<file path="src/rtl/button_debouncer_if.sv">
// button_debouncer_if: raw button pins in, debounced levels, edge pulses and long-press flags out.
interface button_debouncer_if #(
  parameter int WIDTH = 2
);
  logic [WIDTH-1:0] btn_raw;
  logic [WIDTH-1:0] btn_db;
  logic [WIDTH-1:0] press_pulse;
  logic [WIDTH-1:0] release_pulse;
  logic [WIDTH-1:0] long_press;
  modport master (
    input  btn_raw,
    output btn_db, press_pulse, release_pulse, long_press
  );
  modport slave (
    output btn_raw,
    input  btn_db, press_pulse, release_pulse, long_press
  );
endinterface

</file>
<file path="src/rtl/button_debouncer.sv">
// button_debouncer: per-channel synchroniser and debounce FSM with registered press/release pulses.
// Define BUTTON_DEBOUNCER_LONG_PRESS_EN to build the long-press hold counters; otherwise long_press is 0.
module button_debouncer #(
  parameter int WIDTH           = 2,
  parameter int DEBOUNCE_CYCLES = 500000,
  parameter int ACTIVE_LOW      = 1,
  parameter int LONG_CYCLES     = 50000000
) (
  input logic               clk,
  input logic               reset_n,
  button_debouncer_if.master bus
);
  localparam int CW = $clog2(DEBOUNCE_CYCLES);
  localparam logic [CW-1:0] LAST = CW'(DEBOUNCE_CYCLES - 1);
  localparam logic REL = (ACTIVE_LOW != 0);
  typedef enum logic [1:0] {IDLE, PRESS_WAIT, PRESSED, RELEASE_WAIT} state_t;
  logic [WIDTH-1:0] sync1_q, sync2_q, lvl;
  logic [WIDTH-1:0] db_v, pp_v, rp_v, long_v;
  // Sync chain resets to the released pin level so reset never looks like a press.
  always_ff @(posedge clk or negedge reset_n) begin
    if (!reset_n) begin
      sync1_q <= {WIDTH{REL}};
      sync2_q <= {WIDTH{REL}};
    end else begin
      sync1_q <= bus.btn_raw;
      sync2_q <= sync1_q;
    end
  end
  assign lvl = REL ? ~sync2_q : sync2_q;
  for (genvar i = 0; i < WIDTH; i++) begin : g_ch
    state_t        state_q, state_d;
    logic [CW-1:0] cnt_q, cnt_d;
    logic          db_q, db_d, pp_q, pp_d, rp_q, rp_d;
    always_comb begin
      state_d = state_q;
      cnt_d   = '0;
      db_d    = db_q;
      pp_d    = 1'b0;
      rp_d    = 1'b0;
      case (state_q)
        IDLE:       if (lvl[i]) state_d = PRESS_WAIT;
        PRESS_WAIT:
          if (!lvl[i]) state_d = IDLE;
          else if (cnt_q == LAST) begin
            state_d = PRESSED;
            db_d    = 1'b1;
            pp_d    = 1'b1;
          end else cnt_d = cnt_q + CW'(1);
        PRESSED:    if (!lvl[i]) state_d = RELEASE_WAIT;
        RELEASE_WAIT:
          if (lvl[i]) state_d = PRESSED;
          else if (cnt_q == LAST) begin
            state_d = IDLE;
            db_d    = 1'b0;
            rp_d    = 1'b1;
          end else cnt_d = cnt_q + CW'(1);
        default:    state_d = IDLE;
      endcase
    end
    always_ff @(posedge clk or negedge reset_n) begin
      if (!reset_n) begin
        state_q <= IDLE;
        cnt_q   <= '0;
        db_q    <= 1'b0;
        pp_q    <= 1'b0;
        rp_q    <= 1'b0;
      end else begin
        state_q <= state_d;
        cnt_q   <= cnt_d;
        db_q    <= db_d;
        pp_q    <= pp_d;
        rp_q    <= rp_d;
      end
    end
    assign db_v[i] = db_q;
    assign pp_v[i] = pp_q;
    assign rp_v[i] = rp_q;
`ifdef BUTTON_DEBOUNCER_LONG_PRESS_EN
    localparam int HW = $clog2(LONG_CYCLES + 1);
    localparam logic [HW-1:0] LMAX = HW'(LONG_CYCLES);
    logic [HW-1:0] hold_q, hold_d;
    logic          long_q, long_d;
    // Hold time restarts only on a debounced rise; a rejected release glitch keeps counting.
    always_comb begin
      hold_d = pp_d ? '0 : (db_q && hold_q != LMAX) ? hold_q + HW'(1) : hold_q;
      long_d = db_d && (hold_d == LMAX);
    end
    always_ff @(posedge clk or negedge reset_n) begin
      if (!reset_n) begin
        hold_q <= '0;
        long_q <= 1'b0;
      end else begin
        hold_q <= hold_d;
        long_q <= long_d;
      end
    end
    assign long_v[i] = long_q;
`else
    assign long_v[i] = 1'b0;
`endif
  end
  assign bus.btn_db        = db_v;
  assign bus.press_pulse   = pp_v;
  assign bus.release_pulse = rp_v;
  assign bus.long_press    = long_v;
endmodule

</file>
<file path="src/flat_wrapper.sv">
// flat-port wrapper written by rule: the top's interface ports become plain ports
module button_debouncer_flat 
#(
  parameter int WIDTH           = 2,
  parameter int DEBOUNCE_CYCLES = 500000,
  parameter int ACTIVE_LOW      = 1,
  parameter int LONG_CYCLES     = 50000000
)
  (clk, reset_n, bus_btn_raw, bus_btn_db, bus_press_pulse, bus_release_pulse, bus_long_press);
  button_debouncer_if #(.WIDTH(WIDTH)) bus_i ();
  input logic clk;
  input logic reset_n;
  input wire logic [$bits(bus_i.btn_raw)-1:0] bus_btn_raw;
  output wire logic [$bits(bus_i.btn_db)-1:0] bus_btn_db;
  output wire logic [$bits(bus_i.press_pulse)-1:0] bus_press_pulse;
  output wire logic [$bits(bus_i.release_pulse)-1:0] bus_release_pulse;
  output wire logic [$bits(bus_i.long_press)-1:0] bus_long_press;
  assign bus_i.btn_raw = bus_btn_raw;
  assign bus_btn_db = bus_i.btn_db;
  assign bus_press_pulse = bus_i.press_pulse;
  assign bus_release_pulse = bus_i.release_pulse;
  assign bus_long_press = bus_i.long_press;
  button_debouncer #(.WIDTH(WIDTH), .DEBOUNCE_CYCLES(DEBOUNCE_CYCLES), .ACTIVE_LOW(ACTIVE_LOW), .LONG_CYCLES(LONG_CYCLES)) u_core (.clk(clk), .reset_n(reset_n), .bus(bus_i));
endmodule
</file>
<file path="config.mk">
export PLATFORM = asap7
export DESIGN_NAME = button_debouncer_flat
export DESIGN_NICKNAME = d
export VERILOG_FILES = /design/src/rtl/button_debouncer_if.sv /design/src/rtl/button_debouncer.sv /design/src/flat_wrapper.sv
export SDC_FILE = /design/constraint.sdc
export NUM_CORES = 1
export LEC_CHECK = 0
export ABC_AREA = 1
export BUFFER_PORTS_ARGS = -buffer_cell BUFx2_ASAP7_75t_R
export CAP_MARGIN = 20
export CORE_AREA = 1 1 13.6 13.8
export CORNER = WC
export CTS_BUF_LIST = BUFx8_ASAP7_75t_R
export DETAILED_ROUTE_END_ITERATION = 12
export DIE_AREA = 0 0 14.6 14.8
export GPL_ROUTABILITY_DRIVEN = 0
export GPL_TIMING_DRIVEN = 0
export MAX_ROUTING_LAYER = M5
export PLACE_DENSITY_LB_ADDON = 0.15
export SLEW_MARGIN = 20
export SYNTH_ARGS = -nofsm -noshare
export SYNTH_HDL_FRONTEND = slang
export SYNTH_SLANG_ARGS = --single-unit
</file>
<file path="constraint.sdc">
# times in ps, capacitances in fF
create_clock -name clk -period 420 [get_ports clk]
set_input_delay 42 -clock clk [delete_from_list [all_inputs] [get_ports clk]]
set_output_delay 42 -clock clk [all_outputs]
set_load 0.5 [all_outputs]
</file>
==> results of run 1 <==
[power by group]
group	internal, mW	leakage (nW)	switching, mW
clock	0.0394	21.6	0.0383
sequential	0.0669	98.0	0.00113
combinational	0.00454	452	0.00939
total	0.111	571	0.0488
[final cells by class]
type	instances	share of cell area, %
Inverter	56	4.60
Clock buffer	6	1.89
Clock inverter	2	0.236
Multi-Input combinational cell	212	41.7
Timing Repair Buffer	35	5.28
Tap cell	94	4.94
Buffer	10	1.58
Tie cell	54	4.25
Sequential cell	52	35.5
[synth_stat cells]
cell	instances
AND4x1	2
AND2x2	17
OR3x1	12
DFFASRHQNx1	52
OAI21x1	11
TIEHIx1	1
AND3x1	11
AOI21x1	14
NAND3x1	9
NOR3x1	5
NOR2x2	7
OA21x2	3
XNOR2x2	2
XOR2x2	4
NAND2x2	4
NOR2x1	42
TIELOx1	1
OR4x1	1
AO21x1	5
OA22x2	1
INVx2	6
BUFx6f	2
BUFx2	8
NAND2x1	48
AND3x4	13
OR2x2	1
INVx1	50
[metrics by stage]
step / hold WS, ps / util, % / setup slack (ps)
floorplan: -0.842 / - / 31.1
global placement: 48.9 / 32.7 / -9.63
detailed placement: 48.9 / 33.0 / -12.5
CTS: 19.2 / 34.4 / 6.25
global route: 20.0 / 34.9 / 0.597
finish: 21.6 / 34.9 / 13.6
[sequential cells by signal (all words and copies together), names as in the netlist]
| name | cells |
|---|---|
| u_core.g_ch.cnt_q | 38 |
| u_core.g_ch.state_q | 4 |
| u_core.g_ch.db_q | 2 |
| u_core.g_ch.pp_q | 2 |
| u_core.g_ch.rp_q | 2 |
| u_core.sync1_q | 2 |
| u_core.sync2_q | 2 |
[cell families after synthesis]
group | Yosys count
other | 2
XOR/XNOR | 6
buffers and inverters | 66
AND/OR/NAND/NOR | 172
flip-flops | 52
AO/OA/AOI/OAI | 34
[layout by cell type, fill, tap and decap left out, types with 2 or more instances in the layout]
master,count
XOR2x2,4
NOR2x2,7
AND2x2,17
TIELOx1,2
NAND3x1,8
OA21x2,3
AO21x1,5
INVx1,51
NOR2x1,42
AND3x1,11
NOR3x1,5
INVx2,5
AND4x1,2
BUFx2,39
TIEHIx1,52
OAI21x1,11
DFFASRHQNx1,52
NAND2x2,4
BUFx3,2
OR3x1,12
NAND2x1,48
BUFx6f,2
AOI21x1,14
AND3x4,13
BUFx8,6
XNOR2x2,2
[worst min-delay path by stage]
stage,start,to,slack [ps],cells past startpoint
final,bus_btn_raw[1],u_core.sync1_q[1]$_DFF_PN1_,22,3
after global routing,bus_btn_raw[0],u_core.sync1_q[0]$_DFF_PN1_,20,3
after CTS,bus_btn_raw[1],u_core.sync1_q[1]$_DFF_PN1_,19,3
after detailed placement,bus_btn_raw[0],u_core.sync1_q[0]$_DFF_PN1_,49,1
after global placement,bus_btn_raw[1],u_core.sync1_q[1]$_DFF_PN1_,49,1
after floorplan,reset_n,u_core.sync1_q[0]$_DFF_PN1_,-0.8,0
[per-layer routing]
metal | global-route usage [%] | share of wire [%] | up-vias
M2 | 9.30 | 42 | 1516
M6 | - | 0 | 0
M7 | - | 0 | -
M4 | 1.24 | 2.8 | 14
M5 | 1.56 | 2.4 | 0
M1 | - | - | 1151
M3 | 9.49 | 53 | 41
[critical path, delay by kind of cell (launching register included)]
kind / cells / cell delay (ps)
buf+inv: 2 / 69
simple gates: 5 / 170
flops: 1 / 105
compound gates: 1 / 32
[timing repair]
action	CTS	global route
pin swaps	1	1
setup endpoints to repair	15	17
hold endpoints to repair	18	0
resized for setup	0	2
setup buffers	6	10
gates cloned	0	0
hold buffers	8	0
==> summary.md, run 1 <==
| Metric | Value |
|---|---|
| Status | finished clean |
| Clk pin slew, worst setup/hold paths | between 20 and 30 ps |
| Root Buffer | BUFx8 |
| H-tree levels | 2 |
| Mapped Area | ~46 sq um |
| Wirelength, routed | slightly above 700 um |
| HP Class | in -> reg |
| Number of nets with antenna violations after routing | 0 |
| Reg area | roughly 20 sq um |
| M2 wire length | approximately 300 um |
| Period minus WS final | slightly above 400 ps |
| RR Startpoint | u_core.g_ch[1].cnt_q[0]$_DFF_PN0_ |
| Crit path cell chain | NOR2x2 -> NAND2x2 -> NOR2x2 -> INVx3 -> NOR2x2 -> AOI21x1 -> BUFx6f -> AND3x4 |
| Core Footprint | 159 sq um |
| RSZ-0062 raised after global routing | false |
| Cell taking the most area after synthesis | DFFASRHQNx1 |
| PwrDens | about 2900 nW/um^2 |
| Input/output buffers | 9 |
| M4 routed WL | 20 um |
| Crit Path Category | reg -> reg |
| CP dominant cell by count | NOR2x2 |
| Starting Density | 29.1% |
| Share of the synthesized area in the top cell type | between 40% and 50% |
| Peak supply drop | roughly 1.4 mV |
| Max-slew headroom | between 60 and 70% |
| Lkg Pwr | between 500 and 600 nW |
| Hold Violations, Final | 0 |
| Synth area leaders | DFFASRHQNx1, NAND2x1, NOR2x1 |
| Die Span Y | approximately 15 um |
| Pwr Total | between 0.15 and 0.2 mW |
| Post-synthesis sequential area ratio | between 40% and 50% |
| Worst skew pair latency | 71 ps |
| Largest net degree at the start of global routing | 20 |
| # rows | 47 |
| Antenna Diode Count | 0 |
| Setup crit end | u_core.g_ch[1].cnt_q[10]$_DFF_PN0_ |
| Layout Nets | 430 |
| Die ar. | approximately 220 sq um |
| Clock skew | about 3.8 ps |
| CTS tree | done |
| Area delta synth->final | 20.0% |
| Worst slew pin tran | 107 ps |
| CP Data Arrival Time | 449 ps |
| HPWL after DPL | approximately 540 um |
| Avg WL per Cell | 1.37 um |
| Ports | 12 |
| Period utilisation layout | between 90% and 100% |
| Setup TNS | 0 ps |
| CTS Buf Count | 5 |
| Final slew viol count | 0 |
| Maximum clock rate | ~2500 MHz |
| Setup crit end kind | flop |
| Avg Inst Size Synth | roughly 0.14 sq um |
| XOR/XNOR share of the synthesized area | 2.08% |
| Worst reg2reg setup slack | roughly 14 ps |
| CP max stage delay | 105 ps |
| Largest family of logic cells by synthesized area | simple AND/OR/NAND/NOR gates |
| Total global routing overflow | 0 |
| R2r endpoint | u_core.g_ch[1].cnt_q[10]$_DFF_PN0_ |
| CTS sink cnt | 52 |
| WL M3 | ~380 um |
| First-pass GRT wire length | roughly 1200 um |
| Number of global-route vias before repair | between 2000 and 3000 |
| Finished Layout Cells | 521 |
| Bufs on Longest Clock Path | 2 |
| Compound-gate portion of the synthesized area | under 10% |
| CP max-delay cell | DFFASRHQNx1 |
| Routed vias | approximately 2700 |
| R2R cell count | 8 |
| Critical-path maximum fanout | 10 |
| Crit path from | u_core.g_ch[1].cnt_q[0]$_DFF_PN0_ |
| Total track usage | a little under 6% |
| Area of the multi-input gates | approximately 23 sq um |
| Final setup fails | 0 |
| Share of cells above drive strength 1 | 26.0% |
| Critical Path RT | around 460 ps |
| Placed cell count | between 400 and 500 |
| Adder-cell share of the synthesized area | 0% |
| Drt pass-1 iters | 2 |
| Synth cell types | 27 |
| Startpoint types | flop |
| Cells after Synth | 332 |
| Post-synthesis simple-gate area fraction | between 30% and 40% |
| Synth Register Bits | between 50 and 60 |
| Maxcap violations | 0 |
| DRT iter0 DRCs | 63 |
| DRC | 0 |
| Fillers | around 800 |
| Area post-placement | about 52 sq um |
| Yosys warns | 1 |
| Final instance area | approximately 56 sq um |
| Chip width | around 15 um |
| Vias/cell | roughly 5.2 |
Note: power is estimated with default switching activity, not from simulation.
==> inputs of run 2 (changes only) <==
--- a/config.mk
+++ b/config.mk
@@ -8,11 +8,11 @@
 export ABC_AREA = 1
 export BUFFER_PORTS_ARGS = -buffer_cell BUFx2_ASAP7_75t_R
 export CAP_MARGIN = 20
-export CORE_AREA = 1 1 13.6 13.8
+export CORE_AREA = 1 1 9.7 9.9
 export CORNER = WC
 export CTS_BUF_LIST = BUFx8_ASAP7_75t_R
 export DETAILED_ROUTE_END_ITERATION = 12
-export DIE_AREA = 0 0 14.6 14.8
+export DIE_AREA = 0 0 10.7 10.9
 export GPL_ROUTABILITY_DRIVEN = 0
 export GPL_TIMING_DRIVEN = 0
 export MAX_ROUTING_LAYER = M5
==> run 2 against run 1 <==
Compared with the run above: cell area decreased by 2.4%; register-to-register slack improved by 3 ps; worst hold slack got worse by 7.9 ps; critical path type unchanged; critical path depth unchanged; sequential share of layout area is 0.89 points higher; die area decreased by 46%; maximum frequency is 0.71% higher.
==> summary.md, run 2 (synthesis results as in run 1) <==
| Metric | Value |
|---|---|
| R2R cell count | 8 |
| Total track usage | under 10% |
| Register name with the most flops | u_core.g_ch.cnt_q |
| Final setup fails | 0 |
| Maxcap violations | 0 |
| CTS Buf Count | 5 |
| Max reg flops | 38 |
| Reg area | 19.7 sq um |
| Crit Path Category | reg -> reg |
| DRT iter0 DRCs | 39 |
| Status | finished clean |
| Largest net degree at the start of global routing | 20 |
| Area delta synth->final | 17.1% |
| Routed vias | 2736 |
| Core Footprint | 74.6 sq um |
| # rows | 32 |
| RR Startpoint | u_core.g_ch[1].cnt_q[0]$_DFF_PN0_ |
| Input/output buffers | 9 |
| First-pass GRT wire length | between 1000 and 1500 um |
| Largest registers | u_core.g_ch.cnt_q (38), u_core.g_ch.state_q (4) |
| Critical Path RT | about 460 ps |
| Period utilisation layout | between 90% and 100% |
| Worst slew pin tran | 110 ps |
| Final slew viol count | 0 |
| Peak supply drop | 1.34 mV |
| Share of cells above drive strength 1 | 25.2% |
| Final setup margin | between 15 and 20 ps |
| Die ar. | 117 sq um |
| CP dominant cell by count | NOR2x2 |
| Pre-CTS setup slack | -6.22 ps |
| CP Data Arrival Time | 445 ps |
| Area post-placement | approximately 52 sq um |
| HPWL after DPL | ~530 um |
| Avg WL per Cell | between 1 and 1.5 um |
| Setup crit end kind | flop |
| Final instance area | around 54 sq um |
| CP max-delay cell | DFFASRHQNx1 |
| Total global routing overflow | 0 |
| Period minus WS final | just over 400 ps |
| Area of the multi-input gates | 23.2 sq um |
| Core Util, Final | between 70% and 80% |
| Layout Nets | 424 |
| Critical-path maximum fanout | 10 |
| M2 wire length | 233 um |
| Starting Density | 62.0% |
| Maximum clock rate | ~2500 MHz |
| DRC | 0 |
| Most frequent cells in the layout | DFFASRHQNx1, TIEHIx1, INVx1 |
| Vias/cell | 5.64 |
| CTS sink cnt | 52 |
| R2r endpoint | u_core.g_ch[1].cnt_q[7]$_DFF_PN0_ |
| Worst reg2reg setup slack | approximately 16 ps |
| Fillers | just over 400 |
| WL M3 | roughly 390 um |
| Root Buffer | BUFx8 |
| Chip width | approximately 11 um |
| HP Class | in -> async |
| Antenna Diode Count | 0 |
| M4 routed WL | roughly 27 um |
| Startpoint types | flop |
| Wirelength, routed | about 660 um |
| Worst skew pair latency | ~71 ps |
| Number of global-route vias before repair | around 2700 |
| H-tree levels | 2 |
| Hold Violations, Final | 0 |
| Max-slew headroom | 65.5% |
| Bufs on Longest Clock Path | 2 |
| CP max stage delay | 110 ps |
| Lkg Pwr | about 560 nW |
| Die Span Y | approximately 11 um |
| Worst hold slack | roughly 14 ps |
| Clk pin slew, worst setup/hold paths | around 28 ps |
| Drt pass-1 iters | 3 |
| Clock skew | ~4.2 ps |
| Crit path cell chain | NOR2x2 -> NAND2x2 -> NOR2x2 -> INVx2 -> NOR2x2 -> AOI21x1 -> BUFx6f -> AND3x4 |
| Ports | 12 |
| CTS tree | done |
| Number of nets with antenna violations after routing | 0 |
| PwrDens | roughly 2900 nW/um^2 |
[run 2: per-layer routing]
layer | up-vias | part of all wire [%] | GRT usage, %
M2 | 1525 | 35 | 14.7
M5 | 0 | 2.0 | 1.88
M4 | 12 | 4.1 | 1.52
M1 | 1139 | - | -
M6 | 0 | 0 | -
M3 | 60 | 59 | 17.7
M7 | - | 0 | -
[run 2: how the worst max path moves through the flow]
stage                                             startpoint                                 end  slack (ps)
after floorplan            u_core.g_ch[0].cnt_q[6]$_DFF_PN0_  u_core.g_ch[0].cnt_q[18]$_DFF_PN0_          31
after global placement     u_core.g_ch[0].cnt_q[5]$_DFF_PN0_  u_core.g_ch[0].cnt_q[18]$_DFF_PN0_          -5
after detailed placement   u_core.g_ch[0].cnt_q[5]$_DFF_PN0_  u_core.g_ch[0].cnt_q[18]$_DFF_PN0_          -6
after CTS                 u_core.g_ch[0].cnt_q[14]$_DFF_PN0_  u_core.g_ch[0].cnt_q[18]$_DFF_PN0_         0.4
after global routing       u_core.g_ch[0].cnt_q[8]$_DFF_PN0_  u_core.g_ch[0].cnt_q[18]$_DFF_PN0_          -3
final                      u_core.g_ch[1].cnt_q[0]$_DFF_PN0_   u_core.g_ch[1].cnt_q[7]$_DFF_PN0_          16
[run 2: area by class of cell]
type,count,area share (%)
Timing Repair Buffer,29,4.58
Clock inverter,3,0.431
Buffer,10,1.62
Inverter,56,4.68
Multi-Input combinational cell,212,42.9
Tap cell,64,3.45
Tie cell,54,4.36
Clock buffer,5,1.62
Sequential cell,52,36.4
[run 2: power by group]
part           internal (mW)  switching, mW  total [mW]  leakage [nW]
Clock                 0.0344         0.0385      0.0729          20.0
Combinational        0.00430        0.00917      0.0139           443
Sequential            0.0669        0.00120      0.0682          98.0
[run 2: worst max-delay path, delay by kind of cell, from the launching register on]
family | cells | cell delay [ps]
AO/OA/AOI/OAI | 1 | 29
buffers and inverters | 2 | 68
flip-flops | 1 | 110
AND/OR/NAND/NOR | 5 | 163
[run 2: through the flow]
| step | cells | setup TNS [ps] | total power [mW] |
|---|---|---|---|
| 4_1_cts | 476 | 0 | 0.155 |
| 5_1_grt | 485 | -2.79 | 0.160 |
| 2_1_floorplan | 384 | 0 | 0.0781 |
| 3_5_place_dp | 459 | -19.2 | 0.0826 |
| 3_3_place_gp | 457 | -13.6 | 0.0814 |
| 6_report | 485 | 0 | 0.155 |
[run 2: what timing repair did]
action                     4_1_cts  5_1_grt
pin swaps                        0        2
hold buffers                     6        0
setup endpoints to repair        7       28
hold endpoints to repair        18        0
setup buffers                    3        9
gates resized for setup          0        2
==> inputs of run 3 (changes only) <==
--- a/config.mk
+++ b/config.mk
@@ -5,14 +5,13 @@
 export SDC_FILE = /design/constraint.sdc
 export NUM_CORES = 1
 export LEC_CHECK = 0
-export ABC_AREA = 1
 export BUFFER_PORTS_ARGS = -buffer_cell BUFx2_ASAP7_75t_R
 export CAP_MARGIN = 20
-export CORE_AREA = 1 1 9.7 9.9
+export CORE_AREA = 1 1 8.8 9
 export CORNER = WC
 export CTS_BUF_LIST = BUFx8_ASAP7_75t_R
 export DETAILED_ROUTE_END_ITERATION = 12
-export DIE_AREA = 0 0 10.7 10.9
+export DIE_AREA = 0 0 9.8 10
 export GPL_ROUTABILITY_DRIVEN = 0
 export GPL_TIMING_DRIVEN = 0
 export MAX_ROUTING_LAYER = M5
==> run 3 against run 2 <==
Compared with the run above: the flow now finishes with violations (setup timing); critical path type unchanged; largest cell class is now registers; maximum frequency is 14% lower; worst setup slack worse by 65 ps; total power is 1.3% higher; non-clock buffer count is 26 higher; utilization is 5.4 points higher; synthesized area is 21% lower; die area is 16% lower; highest routed layer unchanged; clock power is 4.0% higher; combinational power is 5% lower.
==> summary.md, run 3 <==
| Metric | Value |
|---|---|
| PwrDens | roughly 3300 nW/um^2 |
| Root Buffer | BUFx8 |
| Vias/cell | roughly 6 |
| Synth cell types | 31 |
| Avg WL per Cell | roughly 1.4 um |
| # rows | 29 |
| Failing checks | setup timing |
| Yosys warns | 1 |
| Chip width | roughly 9.8 um |
| Largest registers | u_core.g_ch.cnt_q (38), u_core.g_ch.state_q (4) |
| Cells after Synth | between 200 and 250 |
| Bufs on Longest Clock Path | 2 |
| DRT iter0 DRCs | 46 |
| Number of nets with antenna violations after routing | 0 |
| Ports | 12 |
| Maximum clock rate | about 2100 MHz |
| Period minus WS final | about 470 ps |
| Setup crit end kind | flop |
| Starting Density | 60.6% |
| Bufs and invs on worst path | 1 |
| Crit path cell chain | OR5x1 -> BUFx3 -> OR4x2 -> OR2x2 -> XOR2x2 -> AND2x2 |
| Die Span Y | 10 um |
| Number of global-route vias before repair | around 2200 |
| Layout Nets | 348 |
| Placed cell count | between 300 and 400 |
| Period utilisation layout | 112% |
| Avg Inst Size Synth | about 0.16 sq um |
| Wirelength, routed | approximately 560 um |
| Synth Register Bits | 52 |
| Post-synthesis sequential area ratio | a little over half |
| Synth area leaders | DFFASRHQNx1, AND3x1, NAND2x1 |
| Hold Violations, Final | 0 |
| Worst slew pin tran | between 100 and 150 ps |
| Die ar. | 98.0 sq um |
| Clock skew | between 4 and 5 ps |
| Setup TNS | -558 ps |
| Final slew viol count | 0 |
| DRC | 0 |
| CTS tree | done |
| Total track usage | roughly 9.3% |
| Crit Path Category | reg -> reg |
| Top_reg_cell synth | DFFASRHQNx1 |
| CP max-delay cell | DFFASRHQNx1 |
| Share of the synthesized area in the top cell type | about 54% |
| Antenna Diode Count | 0 |
| H-tree levels | 2 |
| HP Class | in -> async |
| Startpoint types | flop |
| Mapped Area | around 37 sq um |
| Critical Path RT | between 400 and 500 ps |
| Most frequent cell after synthesis | DFFASRHQNx1 |
| Register name with the most flops | u_core.g_ch.cnt_q |
| Most frequent cells in the layout | DFFASRHQNx1, TIEHIx1, BUFx2 |
| Area delta synth->final | 28.7% |
| Status | finished, violations left |
| CTS sink cnt | 52 |
| Core Footprint | slightly above 60 sq um |
| CP Data Arrival Time | a little over 500 ps |
| Routed vias | approximately 2400 |
| Cell depth of the worst setup path | 6 |
| Ys async rst share | between 90% and 100% |
| Share of cells above drive strength 1 | roughly 34% |
| Max reg flops | 38 |
| RSZ-0062 raised after global routing | true |
| Clk pin slew, worst setup/hold paths | between 20 and 30 ps |
| Commonest cells in the netlist | DFFASRHQNx1, AND3x1, NAND2x1, INVx1, BUFx2 |
| CTS Buf Count | 5 |
| Max-slew headroom | approximately two thirds |
| Largest net degree at the start of global routing | 24 |
| CP max stage delay | 109 ps |
| Input/output buffers | 9 |
| Worst skew pair latency | around 70 ps |
| Finished Layout Cells | ~400 |
| Maxcap violations | 0 |
| Peak supply drop | approximately 1.4 mV |
| Final setup fails | 23 |
| CP top delay family | simple AND/OR/NAND/NOR gates |
| Drt pass-1 iters | 3 |
| Final setup margin | -49.0 ps |
| Cell taking the most area after synthesis | DFFASRHQNx1 |
| Lkg Pwr | around 520 nW |
| Total global routing overflow | 0 |
| HPWL after DPL | 368 um |
| First-pass GRT wire length | roughly 930 um |
| R2R cell count | 6 |
| Critical-path maximum fanout | 4 |
## run 3: per-stage QoR
| step | instance area, sq um | power [mW] | setup slack [ps] | util (%) | hold slack, ps |
|---|---|---|---|---|---|
| after CTS | 45.3 | 0.156 | -56.8 | 74.9 | 8.76 |
| after detailed placement | 41.9 | 0.0807 | -76.3 | 69.3 | 43.3 |
| final | 47.1 | 0.157 | -49.0 | 77.9 | 8.56 |
| after global placement | 41.4 | 0.0795 | -75.9 | 68.4 | 48.8 |
| after global routing | 47.1 | 0.161 | -49.9 | 77.9 | 9.27 |
| after floorplan | 39.0 | 0.0763 | -61.4 | - | -0.842 |
## run 3: final cells by class
cell class / instances / area (sq um)
multi-input combinational: 144 / 15.4
clock inverter: 2 / 0.131
buffer: 11 / 0.875
timing repair buffer: 54 / 4.99
tap: 58 / 1.69
clock buffer: 6 / 1.05
sequential: 52 / 19.7
tie: 54 / 2.36
fill: 287 / 13.3
inverter: 22 / 0.962
## run 3: cell families (layout without fill, tap and decap cells)
group / after synthesis / after routing / share of synthesized area [%]
simple gates: 113 / 113 / 28.9
flops: 52 / 52 / 53.8
buf+inv: 36 / 95 / 5.61
compound gates: 18 / 18 / 5.65
xor+xnor: 13 / 13 / 5.73
other cells: 2 / 54 / 0.239
## run 3: timing repair
action                     in CTS  in global routing
hold endpoints to repair       11                  0
resized for setup               8                 20
pin swaps                      14                 15
setup buffers                  21                 18
setup endpoints to repair      25                 33
hold buffers                    6                  0
## run 3: worst paths after layout
check | from | to | slack [ps]
max | u_core.g_ch[0].cnt_q[3]$_DFF_PN0_ | u_core.g_ch[0].cnt_q[15]$_DFF_PN0_ | -49
min in group clk | bus_btn_raw[0] | u_core.sync1_q[0]$_DFF_PN1_ | 23
max in group asynchronous | reset_n | u_core.sync1_q[0]$_DFF_PN1_ | 331
min reg2reg | u_core.sync1_q[0]$_DFF_PN1_ | u_core.sync2_q[0]$_DFF_PN1_ | 67
max reg2reg | u_core.g_ch[0].cnt_q[3]$_DFF_PN0_ | u_core.g_ch[0].cnt_q[15]$_DFF_PN0_ | -49
min | reset_n | u_core.g_ch[1].cnt_q[11]$_DFF_PN0_ | 9
## run 3: worst min-delay path, cell delays in order
cell and delay [ps]:
BUFx2 19, BUFx3 26, BUFx12f 31
## run 3: layer usage
metal  vias up  GRT usage (%)  part of all wire [%]  wire length [um]
M5           0           1.88                   1.6                 9
M4          12           1.85                   6.9                39
M2        1309           16.4                    40               226
M1         943              -                     -                 -
M3         105           14.6                    51               287
M7           -              -                     0                 0
M6           0              -                     0                 0
## run 3: report_power, final
part	internal [mW]	switching (mW)	total [mW]
logic	0.00471	0.00810	0.0132
clock network	0.0393	0.0365	0.0758
registers	0.0669	0.000872	0.0679
total	0.111	0.0454	0.157
